$ cat src/rtl/oled_spi_arbiter.sv
// oled_spi_arbiter: grants the shared byte-wide SPI driver to one of two OLED byte sources, one transaction at a time.
// Define OLED_ARB_RR_EN for round-robin on simultaneous IDLE starts; default is fixed ch0 priority.
module oled_spi_arbiter #(
    parameter int unsigned HOLD_TIMEOUT = 255,
    parameter int unsigned BUSY_TIMEOUT = 15
) (
    input  logic       clk_in,
    input  logic       resetn,
    input  logic       ch0_start,
    input  logic [7:0] ch0_data,
    input  logic       ch0_dc,
    input  logic       ch0_last,
    output logic       ch0_ready,
    input  logic       ch1_start,
    input  logic [7:0] ch1_data,
    input  logic       ch1_dc,
    input  logic       ch1_last,
    output logic       ch1_ready,
    output logic       spi_transmitt,
    output logic [7:0] spi_data,
    output logic       spi_cs_release,
    input  logic       spi_ready,
    output logic       oled_dc,
    output logic       owner,
    output logic       busy,
    output logic       timeout_err
);
    typedef enum logic [2:0] {IDLE, LAUNCH, WAIT_BUSY, WAIT_DONE, HOLD} state_t;
    localparam logic [7:0] HOLD_LIM = 8'(HOLD_TIMEOUT - 1);
    localparam logic [7:0] BUSY_LIM = 8'(BUSY_TIMEOUT - 1);
    state_t     state_q, state_d;
    logic [7:0] data_q, data_d, cnt_q, cnt_d;
    logic       dc_q, dc_d, last_q, last_d, owner_q, owner_d, busy_q, busy_d, tmo_q, tmo_d;
    logic       go0, go1, win1, latch;
    assign ch0_ready = (state_q == IDLE) ? spi_ready : ((state_q == HOLD) && !owner_q);
    assign ch1_ready = (state_q == IDLE) ? spi_ready : ((state_q == HOLD) && owner_q);
    assign go0 = ch0_start && ch0_ready;
    assign go1 = ch1_start && ch1_ready;
    // In HOLD only the owner can be ready, so these also resolve the HOLD case.
`ifdef OLED_ARB_RR_EN
    assign win1 = go1 && (!go0 || !owner_q);
`else
    assign win1 = go1 && !go0;
`endif
    assign latch = go0 || go1;
    always_comb begin
        state_d = state_q;
        data_d  = data_q;
        dc_d    = dc_q;
        last_d  = last_q;
        owner_d = owner_q;
        busy_d  = busy_q;
        tmo_d   = 1'b0;
        cnt_d   = (cnt_q == 8'hFF) ? cnt_q : cnt_q + 8'd1;
        if (latch) begin
            data_d  = win1 ? ch1_data : ch0_data;
            dc_d    = win1 ? ch1_dc : ch0_dc;
            last_d  = win1 ? ch1_last : ch0_last;
            owner_d = win1;
            busy_d  = 1'b1;
            cnt_d   = '0;
            state_d = LAUNCH;
        end else begin
            case (state_q)
                LAUNCH: begin
                    state_d = WAIT_BUSY;
                    cnt_d   = '0;
                end
                // A driver that finishes before we see ready drop must not hang us here.
                WAIT_BUSY: if (!spi_ready || cnt_q >= BUSY_LIM) begin
                    state_d = WAIT_DONE;
                    cnt_d   = '0;
                end
                WAIT_DONE: if (spi_ready) begin
                    state_d = last_q ? IDLE : HOLD;
                    busy_d  = !last_q;
                    cnt_d   = '0;
                end
                HOLD: if (cnt_q >= HOLD_LIM) begin
                    state_d = IDLE;
                    busy_d  = 1'b0;
                    tmo_d   = 1'b1;
                end
                default: ;
            endcase
        end
    end
    always_ff @(posedge clk_in or negedge resetn) begin
        if (!resetn) begin
            state_q <= IDLE;
            data_q  <= '0;
            cnt_q   <= '0;
            dc_q    <= 1'b0;
            last_q  <= 1'b0;
            owner_q <= 1'b0;
            busy_q  <= 1'b0;
            tmo_q   <= 1'b0;
        end else begin
            state_q <= state_d;
            data_q  <= data_d;
            cnt_q   <= cnt_d;
            dc_q    <= dc_d;
            last_q  <= last_d;
            owner_q <= owner_d;
            busy_q  <= busy_d;
            tmo_q   <= tmo_d;
        end
    end
    assign spi_transmitt  = (state_q == LAUNCH);
    assign spi_data       = data_q;
    assign spi_cs_release = last_q;
    assign oled_dc        = dc_q;
    assign owner          = owner_q;
    assign busy           = busy_q;
    assign timeout_err    = tmo_q;
endmodule

$ cat config.mk
export PLATFORM = ihp-sg13g2
export DESIGN_NAME = oled_spi_arbiter
export DESIGN_NICKNAME = d
export VERILOG_FILES = /design/src/rtl/oled_spi_arbiter.sv
export SDC_FILE = /design/constraint.sdc
export NUM_CORES = 1
export LEC_CHECK = 0
export BUFFER_PORTS_ARGS = -buffer_cell sg13g2_buf_4
export CORE_UTILIZATION = 52
export CTS_CLUSTER_SIZE = 7
export DETAILED_ROUTE_END_ITERATION = 10
export PLACE_DENSITY_LB_ADDON = 0.15
export SYNTH_ARGS = -nofsm -noshare
export SYNTH_HDL_FRONTEND = slang
export SYNTH_SLANG_ARGS = --single-unit
$ cat constraint.sdc
create_clock -name clk_in -period 1.21 [get_ports clk_in]
set_input_delay 0.121 -clock clk_in [delete_from_list [all_inputs] [get_ports clk_in]]
set_output_delay 0.121 -clock clk_in [all_outputs]
set_load 0.01 [all_outputs]
==> flow_summary.json, run 1 <==
{
  "min_path_type": "in2async",
  "cp-start-kind": "register",
  "nets": 209,
  "busiest_layer": "Metal2",
  "metal2_usage_pct": 15.30,
  "fin_crit_sh_pct": 95.72,
  "yosys.area.top_type": "dfrbpq_1",
  "cts_tree": "built",
  "hold_buffers": 0,
  "status": "completed",
  "grt_use_metal3_pct": 9.881,
  "grt.total_usage_pct": 6.189,
  "required_ns": 1.30,
  "synthTopCellsByCount": "25 x mux2_1, 24 x dfrbpq_1, 9 x nor2_1, 8 x nand3_1",
  "critPathTopFamily": "simple AND/OR/NAND/NOR gates",
  "setup_viol": 0,
  "drt_iter0_markers": 55,
  "total_power_mw": 3.023,
  "finalWorstSetupSlack_ns": 0.05183,
  "fillers": 185,
  "drtPass1Iterations": 4,
  "antenna_found_initial": 0,
  "gp_congestion": 0.5265,
  "root_buffer": "buf_2",
  "path_cells": "nand4_1, or2_1, and4_1, nor3_2, mux2_1",
  "maxCapViolations": 0,
  "postSynthCellCount": 125,
  "ys_seq_elements": 24,
  "synth_top_area_share_pct": 48.87,
  "ys_seq_area_share_pct": 48.87,
  "critical-path-max-stage-delay_ns": 0.24,
  "wl_metal4_microns": 183,
  "multi_input_area_sq_mm": 0.001161,
  "rows": 17,
  "final_cells": 182,
  "peakVddDrop_uv": 5961,
  "critPathSlowestCell": "dfrbpq_2",
  "die_h_microns": 103.0,
  "worstPathArrival_ns": 1.25,
  "p_per_area_mw_per_mm2": 965.2,
  "ys_types": 28,
  "ant_nets": 0,
  "maxSlewViolCount": 0,
  "tapCellCount": 0,
  "hold_viol": 0,
  "synthTopCellsByArea": "dfrbpq_1 49%, mux2_1 19%, nand3_1 3.0%",
  "netlist_area_sq_mm": 0.002406,
  "clk_latency_ns": 0.20,
  "ys_warn_count": 1,
  "fin_worst_skew_ns": 0.003641,
  "fmax_ghz": 0.8634,
  "grt_util_metal4_pct": 0.3215,
  "path_class": "reg2reg",
  "drt-total-wl_mm": 4.587,
  "synth_ff_type": "dfrbpq_1",
  "syn_nets": 150,
  "place.detailed.hpwl_mm": 3.664,
  "grt_pass1_wl_mm": 7.200,
  "worst_pin_slew_ns": 0.2359,
  "antenna_cells": 0,
  "wl_metal2_mm": 2.327,
  "dp_cells": 175,
  "wl_per_cell_microns": 25.20,
  "layout-drive-gt1-share_pct": 32.42,
  "grt_pass1_vias": 1184,
  "syn_to_final_growth_pct": 30.17,
  "ios": 41,
  "syn_avg_cell_area_sq_um": 19.25,
  "h-tree-depth": 2,
  "cts_buffer_depth": 2,
  "viasPerCell": 6.143,
  "wl_metal3_mm": 2.076,
  "p_leak_nw": 101.5,
  "coreArea_sq_mm": 0.004349,
  "grt_max_degree": 9,
  "numCtsBuffers": 5,
  "fp.dieW_microns": 103.0,
  "maxSlewHeadroom_pct": 90.59,
  "cp-end-kind": "register",
  "finalCriticalPeriod_ns": 1.158,
  "drv_fanout": 0,
  "post-route-util_pct": 72.01,
  "port_buffers": 40,
  "grt-ovfl-total": 0,
  "regArea_sq_mm": 0.001183,
  "synth.most_common_cell": "mux2_1",
  "clkTransAtPathRegs_ns": 0.06,
  "drc": 0,
  "vias": 1118,
  "pre_cts_ws_ns": 0.05978,
  "start_util_pct": 55.32,
  "path_buf_inv": 0,
  "cts.sinks": 24,
  "dieArea_sq_mm": 0.01061,
  "path_max_fanout": 7
}
where the power goes:
group          switching (mW)  internal, mW  total [mW]
sequential              0.145          1.46        1.61
combinational           0.457         0.720        1.18
clock                   0.156        0.0827       0.238
total                   0.757          2.27        3.02
path summary, 6_finish.rpt:
kind | endpoint | slack [ns] | from | depth (start not counted)
min | spi_data[1] | 0.10 | resetn | 1
min in group clk_in | spi_data[7] | 0.11 | ch0_data[7] | 2
min reg2reg | busy | 0.33 | busy | 1
max reg2reg | state_q[2] | 0.05 | cnt_q[4] | 5
max | state_q[2] | 0.05 | cnt_q[4] | 5
max in group asynchronous | state_q[2] | 0.81 | resetn | 2
final cells by class:
class	count	share of cell area (%)
inverters	4	0.6953
multi-input cells	94	37.08
flip-flops and latches	24	37.78
repair buffers	55	23.00
clock buffers	5	1.448
cell families (layout without fill, tap and decap cells):
| family | after synthesis | after routing | share of synthesized area (%) |
|---|---|---|---|
| buffers and inverters | 7 | 64 | 2.866 |
| DFF | 24 | 24 | 48.87 |
| and+or+nand+nor | 54 | 54 | 23.08 |
| AOI/OAI and AO/OA | 13 | 13 | 5.128 |
| muxes | 25 | 25 | 18.85 |
| xor gates and xnor gates | 2 | 2 | 1.207 |
state kept, by name, indices dropped and copies added (netlist names):
register / count
busy: 1
cnt_q: 8
oled_dc: 1
owner: 1
spi_cs_release: 1
spi_data: 8
state_q: 3
timeout_err: 1
worst reg2reg max path, stage delays in order, from the launching register on:
cell	delay, ns
dfrbpq_2	0.24
nand4_1	0.21
or2_1	0.17
and4_1	0.12
nor3_2	0.11
mux2_1	0.19
layout by cell type, fill, tap and decap left out, types with 2 or more instances in the layout:
cell	n
and2_1	5
and3_1	3
nor2_1	9
nand3_1	8
buf_4	42
nor3_2	3
dfrbpq_2	4
o21ai_1	6
nor4_1	2
a21oi_1	6
inv_1	4
nor4_2	2
dfrbpq_1	20
nand3b_1	2
buf_1	12
nand2_1	4
mux2_1	25
or2_1	2
nor3_1	5
buf_2	5
xnor2_1	2
nor2b_1	2
and4_1	2
per-stage QoR:
stage	hold slack [ns]	cell area [sq um]	TNS (ns)
2_1_floorplan	0.2180	2406	0
3_3_place_gp	0.2910	3065	0
3_5_place_dp	0.2991	3065	0
4_1_cts	0.1037	3110	0
5_1_grt	0.07737	3132	-0.01373
6_report	0.1042	3132	0
routing by layer:
metal	part of all wire [%]	up-vias
Metal3	45	28
Metal4	4.0	0
Metal5	0	-
Metal1	-	588
Metal2	51	502
timing repair:
action / 4_1_cts / 5_1_grt
setup endpoints to repair: 0 / 4
endpoints found under the hold margin: 0 / 0
setup buffers: 0 / 2
resized for setup: 0 / 4
Note: power is estimated with default switching activity, not from simulation.
==> run 2: changes to the inputs <==
Settings changed: GPL_ROUTABILITY_DRIVEN set to 0, RECOVER_POWER set to 100.
==> run 2 against run 1 <==
Via count up 0.54%; maximum frequency down 0.13%; die area unchanged; clock skew about the same; critical path type unchanged; critical endpoint unchanged.
==> flow_summary.json, run 2 (synthesis results as in run 1) <==
{
  "status": "completed",
  "maxCapViolations": 0,
  "min_path_type": "in2reg",
  "fillers": 192,
  "cp-end-kind": "register",
  "p_per_area_mw_per_mm2": 952.7,
  "coreArea_sq_mm": 0.004349,
  "viasPerCell": 6.176,
  "vias": 1124,
  "design_area_sq_mm": 0.003092,
  "finalCriticalPeriod_ns": 1.160,
  "maxSlewHeadroom_pct": 90.55,
  "path_cells": "nand4_1, or2_1, and4_1, nor3_2, mux2_1",
  "fin_worst_skew_ns": 0.003858,
  "die_h_microns": 103.0,
  "tapCellCount": 0,
  "worstPathArrival_ns": 1.25,
  "regArea_sq_mm": 0.001183,
  "drc": 0,
  "nets": 209,
  "grt_pass1_vias": 1184,
  "cts.sinks": 24,
  "numCtsBuffers": 5,
  "grt_pass1_wl_mm": 7.200,
  "multi_input_area_sq_mm": 0.001159,
  "post-route-util_pct": 71.09,
  "h-tree-depth": 2,
  "layout_commonest_cell": "buf_4",
  "finalWorstSetupSlack_ns": 0.05036,
  "worst_pin_slew_ns": 0.2368,
  "root_buffer": "buf_2",
  "port_buffers": 40,
  "hold_buffers": 0,
  "fin_crit_sh_pct": 95.84,
  "drtPass1Iterations": 4,
  "fp.dieW_microns": 103.0,
  "critical-path-max-stage-delay_ns": 0.24,
  "antenna_found_initial": 0,
  "drv_fanout": 0,
  "clk_latency_ns": 0.20,
  "path_max_fanout": 7,
  "ios": 41,
  "fmax_ghz": 0.8623,
  "final_cell_mix": "28 x buf_4, 25 x mux2_1, 20 x dfrbpq_1",
  "layout-drive-gt1-share_pct": 23.63,
  "cp-start-kind": "register",
  "clkTransAtPathRegs_ns": 0.06,
  "pre_cts_ws_ns": 0.05978,
  "grt_max_degree": 9,
  "antenna_cells": 0,
  "grt.total_usage_pct": 6.189,
  "p_leak_nw": 100.4,
  "ant_nets": 0,
  "cts_tree": "built",
  "critPathSlowestCell": "dfrbpq_2",
  "grt-ovfl-total": 0,
  "wl_per_cell_microns": 25.46,
  "place.detailed.hpwl_mm": 3.664,
  "start_util_pct": 55.32,
  "required_ns": 1.30,
  "cts_buffer_depth": 2,
  "peakVddDrop_uv": 5886,
  "syn_to_final_growth_pct": 28.51,
  "hold_viol": 0,
  "setup_tns_ns": 0,
  "maxSlewViolCount": 0,
  "total_power_mw": 2.945,
  "drt_iter0_markers": 62,
  "path_class": "reg2reg",
  "rows": 17,
  "setup_viol": 0,
  "drt-total-wl_mm": 4.634,
  "dpl_cell_area_sq_mm": 0.003065,
  "dieArea_sq_mm": 0.01061
}
run 2: cell type report:
cell class	instances	area share [%]
Sequential cell	24	38.26
Clock buffer	5	1.467
Timing Repair Buffer	55	22.07
Multi-Input combinational cell	94	37.50
Inverter	4	0.7042
run 2: stage by stage:
| step | std cells | hold slack, ns |
|---|---|---|
| 2_1_floorplan | 125 | 0.2180 |
| 3_3_place_gp | 175 | 0.2910 |
| 3_5_place_dp | 175 | 0.2991 |
| 4_1_cts | 180 | 0.1037 |
| 5_1_grt | 182 | 0.08041 |
| 6_report | 182 | 0.1057 |
run 2: where the power goes:
part	internal, mW	switching (mW)	total, mW
sequential	1.46	0.130	1.59
combinational	0.656	0.459	1.11
clock	0.0827	0.156	0.239
run 2: final timing paths:
kind / start / end / slack [ns] / depth (start not counted)
min in group asynchronous: resetn / spi_data[1] / 0.15 / 1
worst max register to register: cnt_q[4] / state_q[2] / 0.05 / 5
max in group asynchronous: resetn / state_q[2] / 0.75 / 2
worst min-delay path: ch0_data[7] / spi_data[7] / 0.11 / 2
worst max-delay path: cnt_q[4] / state_q[2] / 0.05 / 5
worst min register to register: busy / busy / 0.33 / 1
run 2: what timing repair did:
item | 4_1_cts | 5_1_grt
endpoints found under the hold margin | 0 | 0
resized for setup | 0 | 4
setup buffers | 0 | 2
setup endpoints to repair | 0 | 4
run 2: routing by layer:
metal	vias up	track usage [%]	routed length (microns)
Metal2	505	15.30	2352
Metal1	588	-	-
Metal5	-	0	0
Metal3	31	9.881	2095
Metal4	0	0.3215	187
run 2: critical path: cells and delay by family, from the launching register on:
| kind | cells | cell delay, ns |
|---|---|---|
| flops | 1 | 0.24 |
| mux | 1 | 0.19 |
| simple gates | 4 | 0.61 |
==> run 3: changes to the inputs <==
Settings changed: RECOVER_POWER 100 to 50.
==> run 3 against run 2 <==
Clock power about the same; worst setup slack improved by 0.0020 ns; die area unchanged; critical path depth unchanged; non-clock buffer count unchanged; cell count unchanged.
==> flow_summary.json, run 3 (synthesis results as in run 1) <==
{
  "grt.total_usage_pct": 6.189,
  "r2r-start": "cnt_q[4]",
  "worstPathArrival_ns": 1.24,
  "p_sw_mw": 0.7500,
  "h-tree-depth": 2,
  "setup_tns_ns": 0,
  "required_ns": 1.30,
  "ant_nets": 0,
  "hold-worst-slack_ns": 0.1064,
  "wl_metal3_mm": 2.071,
  "path_class": "reg2reg",
  "viasPerCell": 6.154,
  "syn_to_final_growth_pct": 29.56,
  "hold_viol": 0,
  "antenna_found_initial": 0,
  "seqPwrFrac_pct": 53.4,
  "setup_viol": 0,
  "grt_pass1_vias": 1184,
  "nets": 209,
  "fp.dieW_microns": 103.0,
  "maxSlewViolCount": 0,
  "grt-ovfl-total": 0,
  "cp-end-kind": "register",
  "antenna_cells": 0,
  "port_buffers": 40,
  "hold_buffers": 0,
  "coreArea_sq_mm": 0.004349,
  "r2r_end": "state_q[2]",
  "comb_power_share_pct": 38.6,
  "ios": 41,
  "layout_commonest_cell": "buf_4",
  "dp_cells": 175,
  "cts.sinks": 24,
  "grt_pass1_wl_mm": 7.200,
  "fin_crit_sh_pct": 95.67,
  "tapCellCount": 0,
  "p_leak_nw": 100.8,
  "r2r_slack_ns": 0.05,
  "hold_start": "ch0_data[7]",
  "worst_pin_slew_ns": 0.2402,
  "dieArea_sq_mm": 0.01061,
  "maxSlewHeadroom_pct": 90.42,
  "fin_worst_skew_ns": 0.003694,
  "numCtsBuffers": 5,
  "clkPwrFrac_pct": 8.0,
  "dpl_cell_area_sq_mm": 0.003065,
  "cts_buffer_depth": 2,
  "drt-total-wl_mm": 4.590,
  "status": "completed",
  "die_h_microns": 103.0,
  "wl_metal4_microns": 185,
  "layout-drive-gt1-share_pct": 28.02,
  "clk_latency_ns": 0.20,
  "drv_fanout": 0,
  "place.detailed.hpwl_mm": 3.664,
  "path_max_fanout": 7,
  "fmax_ghz": 0.8638,
  "p_sw_share_pct": 25.08,
  "start_util_pct": 55.32,
  "maxCapViolations": 0,
  "wl_metal2_mm": 2.333,
  "final_cells": 182,
  "min_path_type": "in2reg",
  "root_buffer": "buf_2",
  "drt_iter0_markers": 55,
  "finalCriticalPeriod_ns": 1.158,
  "reg2regPathDepth": 5,
  "hold_depth": 2,
  "cp-start-kind": "register",
  "p_per_area_mw_per_mm2": 959.3,
  "power.internal_mw": 2.240,
  "final_cell_mix": "34 x buf_4, 25 x mux2_1, 20 x dfrbpq_1",
  "vias": 1120,
  "cts_tree": "built",
  "rows": 17,
  "design_area_sq_mm": 0.003117,
  "drtPass1Iterations": 4,
  "wl_per_cell_microns": 25.22,
  "clkTransAtPathRegs_ns": 0.06,
  "min_to": "spi_data[7]",
  "peakVddDrop_uv": 5948,
  "grt_max_degree": 9,
  "drc": 0
}
-- run 3: worst max path at each step --
stage,from,end
after floorplan,state_q[0],busy
after global placement,state_q[0],state_q[2]
after detailed placement,state_q[0],busy
after CTS,cnt_q[5],state_q[2]
after global routing,state_q[2],cnt_q[2]
final,cnt_q[4],state_q[2]
-- run 3: what timing repair did --
action | in CTS | in global routing
setup buffers | 0 | 2
endpoints found under the setup margin | 0 | 4
resized for setup | 0 | 4
hold endpoints to repair | 0 | 0
-- run 3: layout make-up --
cell class / count / area (sq um)
flip-flops and latches: 24 / 1183
multi-input cells: 94 / 1161
fillers: 187 / 1232
inverters: 4 / 21.77
repair buffers: 55 / 705.8
clock buffers: 5 / 45.36
-- run 3: per-layer routing --
metal | global-route usage, % | share of wire (%) | vias to the layer above
Metal2 | 15.30 | 51 | 504
Metal1 | - | - | 588
Metal3 | 9.881 | 45 | 28
Metal5 | 0 | 0 | -
Metal4 | 0.3215 | 4.0 | 0
-- run 3: worst max-delay path: stages (launching register included) --
cell and delay [ns]:
dfrbpq_2 0.24, nand4_1 0.21, or2_1 0.17, and4_1 0.12, nor3_2 0.11, mux2_1 0.19
-- run 3: stage by stage --
stage               util, %  setup WS, ns  total power, mW
finish                71.67       0.05239            2.990
global route          71.67     -0.009962            3.150
CTS                   71.51       0.02669            3.027
detailed placement    70.46       0.05978            2.796
global placement      70.46       0.08476            2.768
floorplan                 -        0.1276            2.317
-- run 3: power by group through the flow --
stage | Clock [mW] | Combinational [mW] | Sequential (mW)
2_1_floorplan | 0 | 0.696 | 1.62
3_3_place_gp | 0 | 1.16 | 1.61
3_5_place_dp | 0 | 1.18 | 1.62
4_1_cts | 0.245 | 1.18 | 1.61
5_1_grt | 0.271 | 1.25 | 1.63
6_report | 0.238 | 1.15 | 1.60
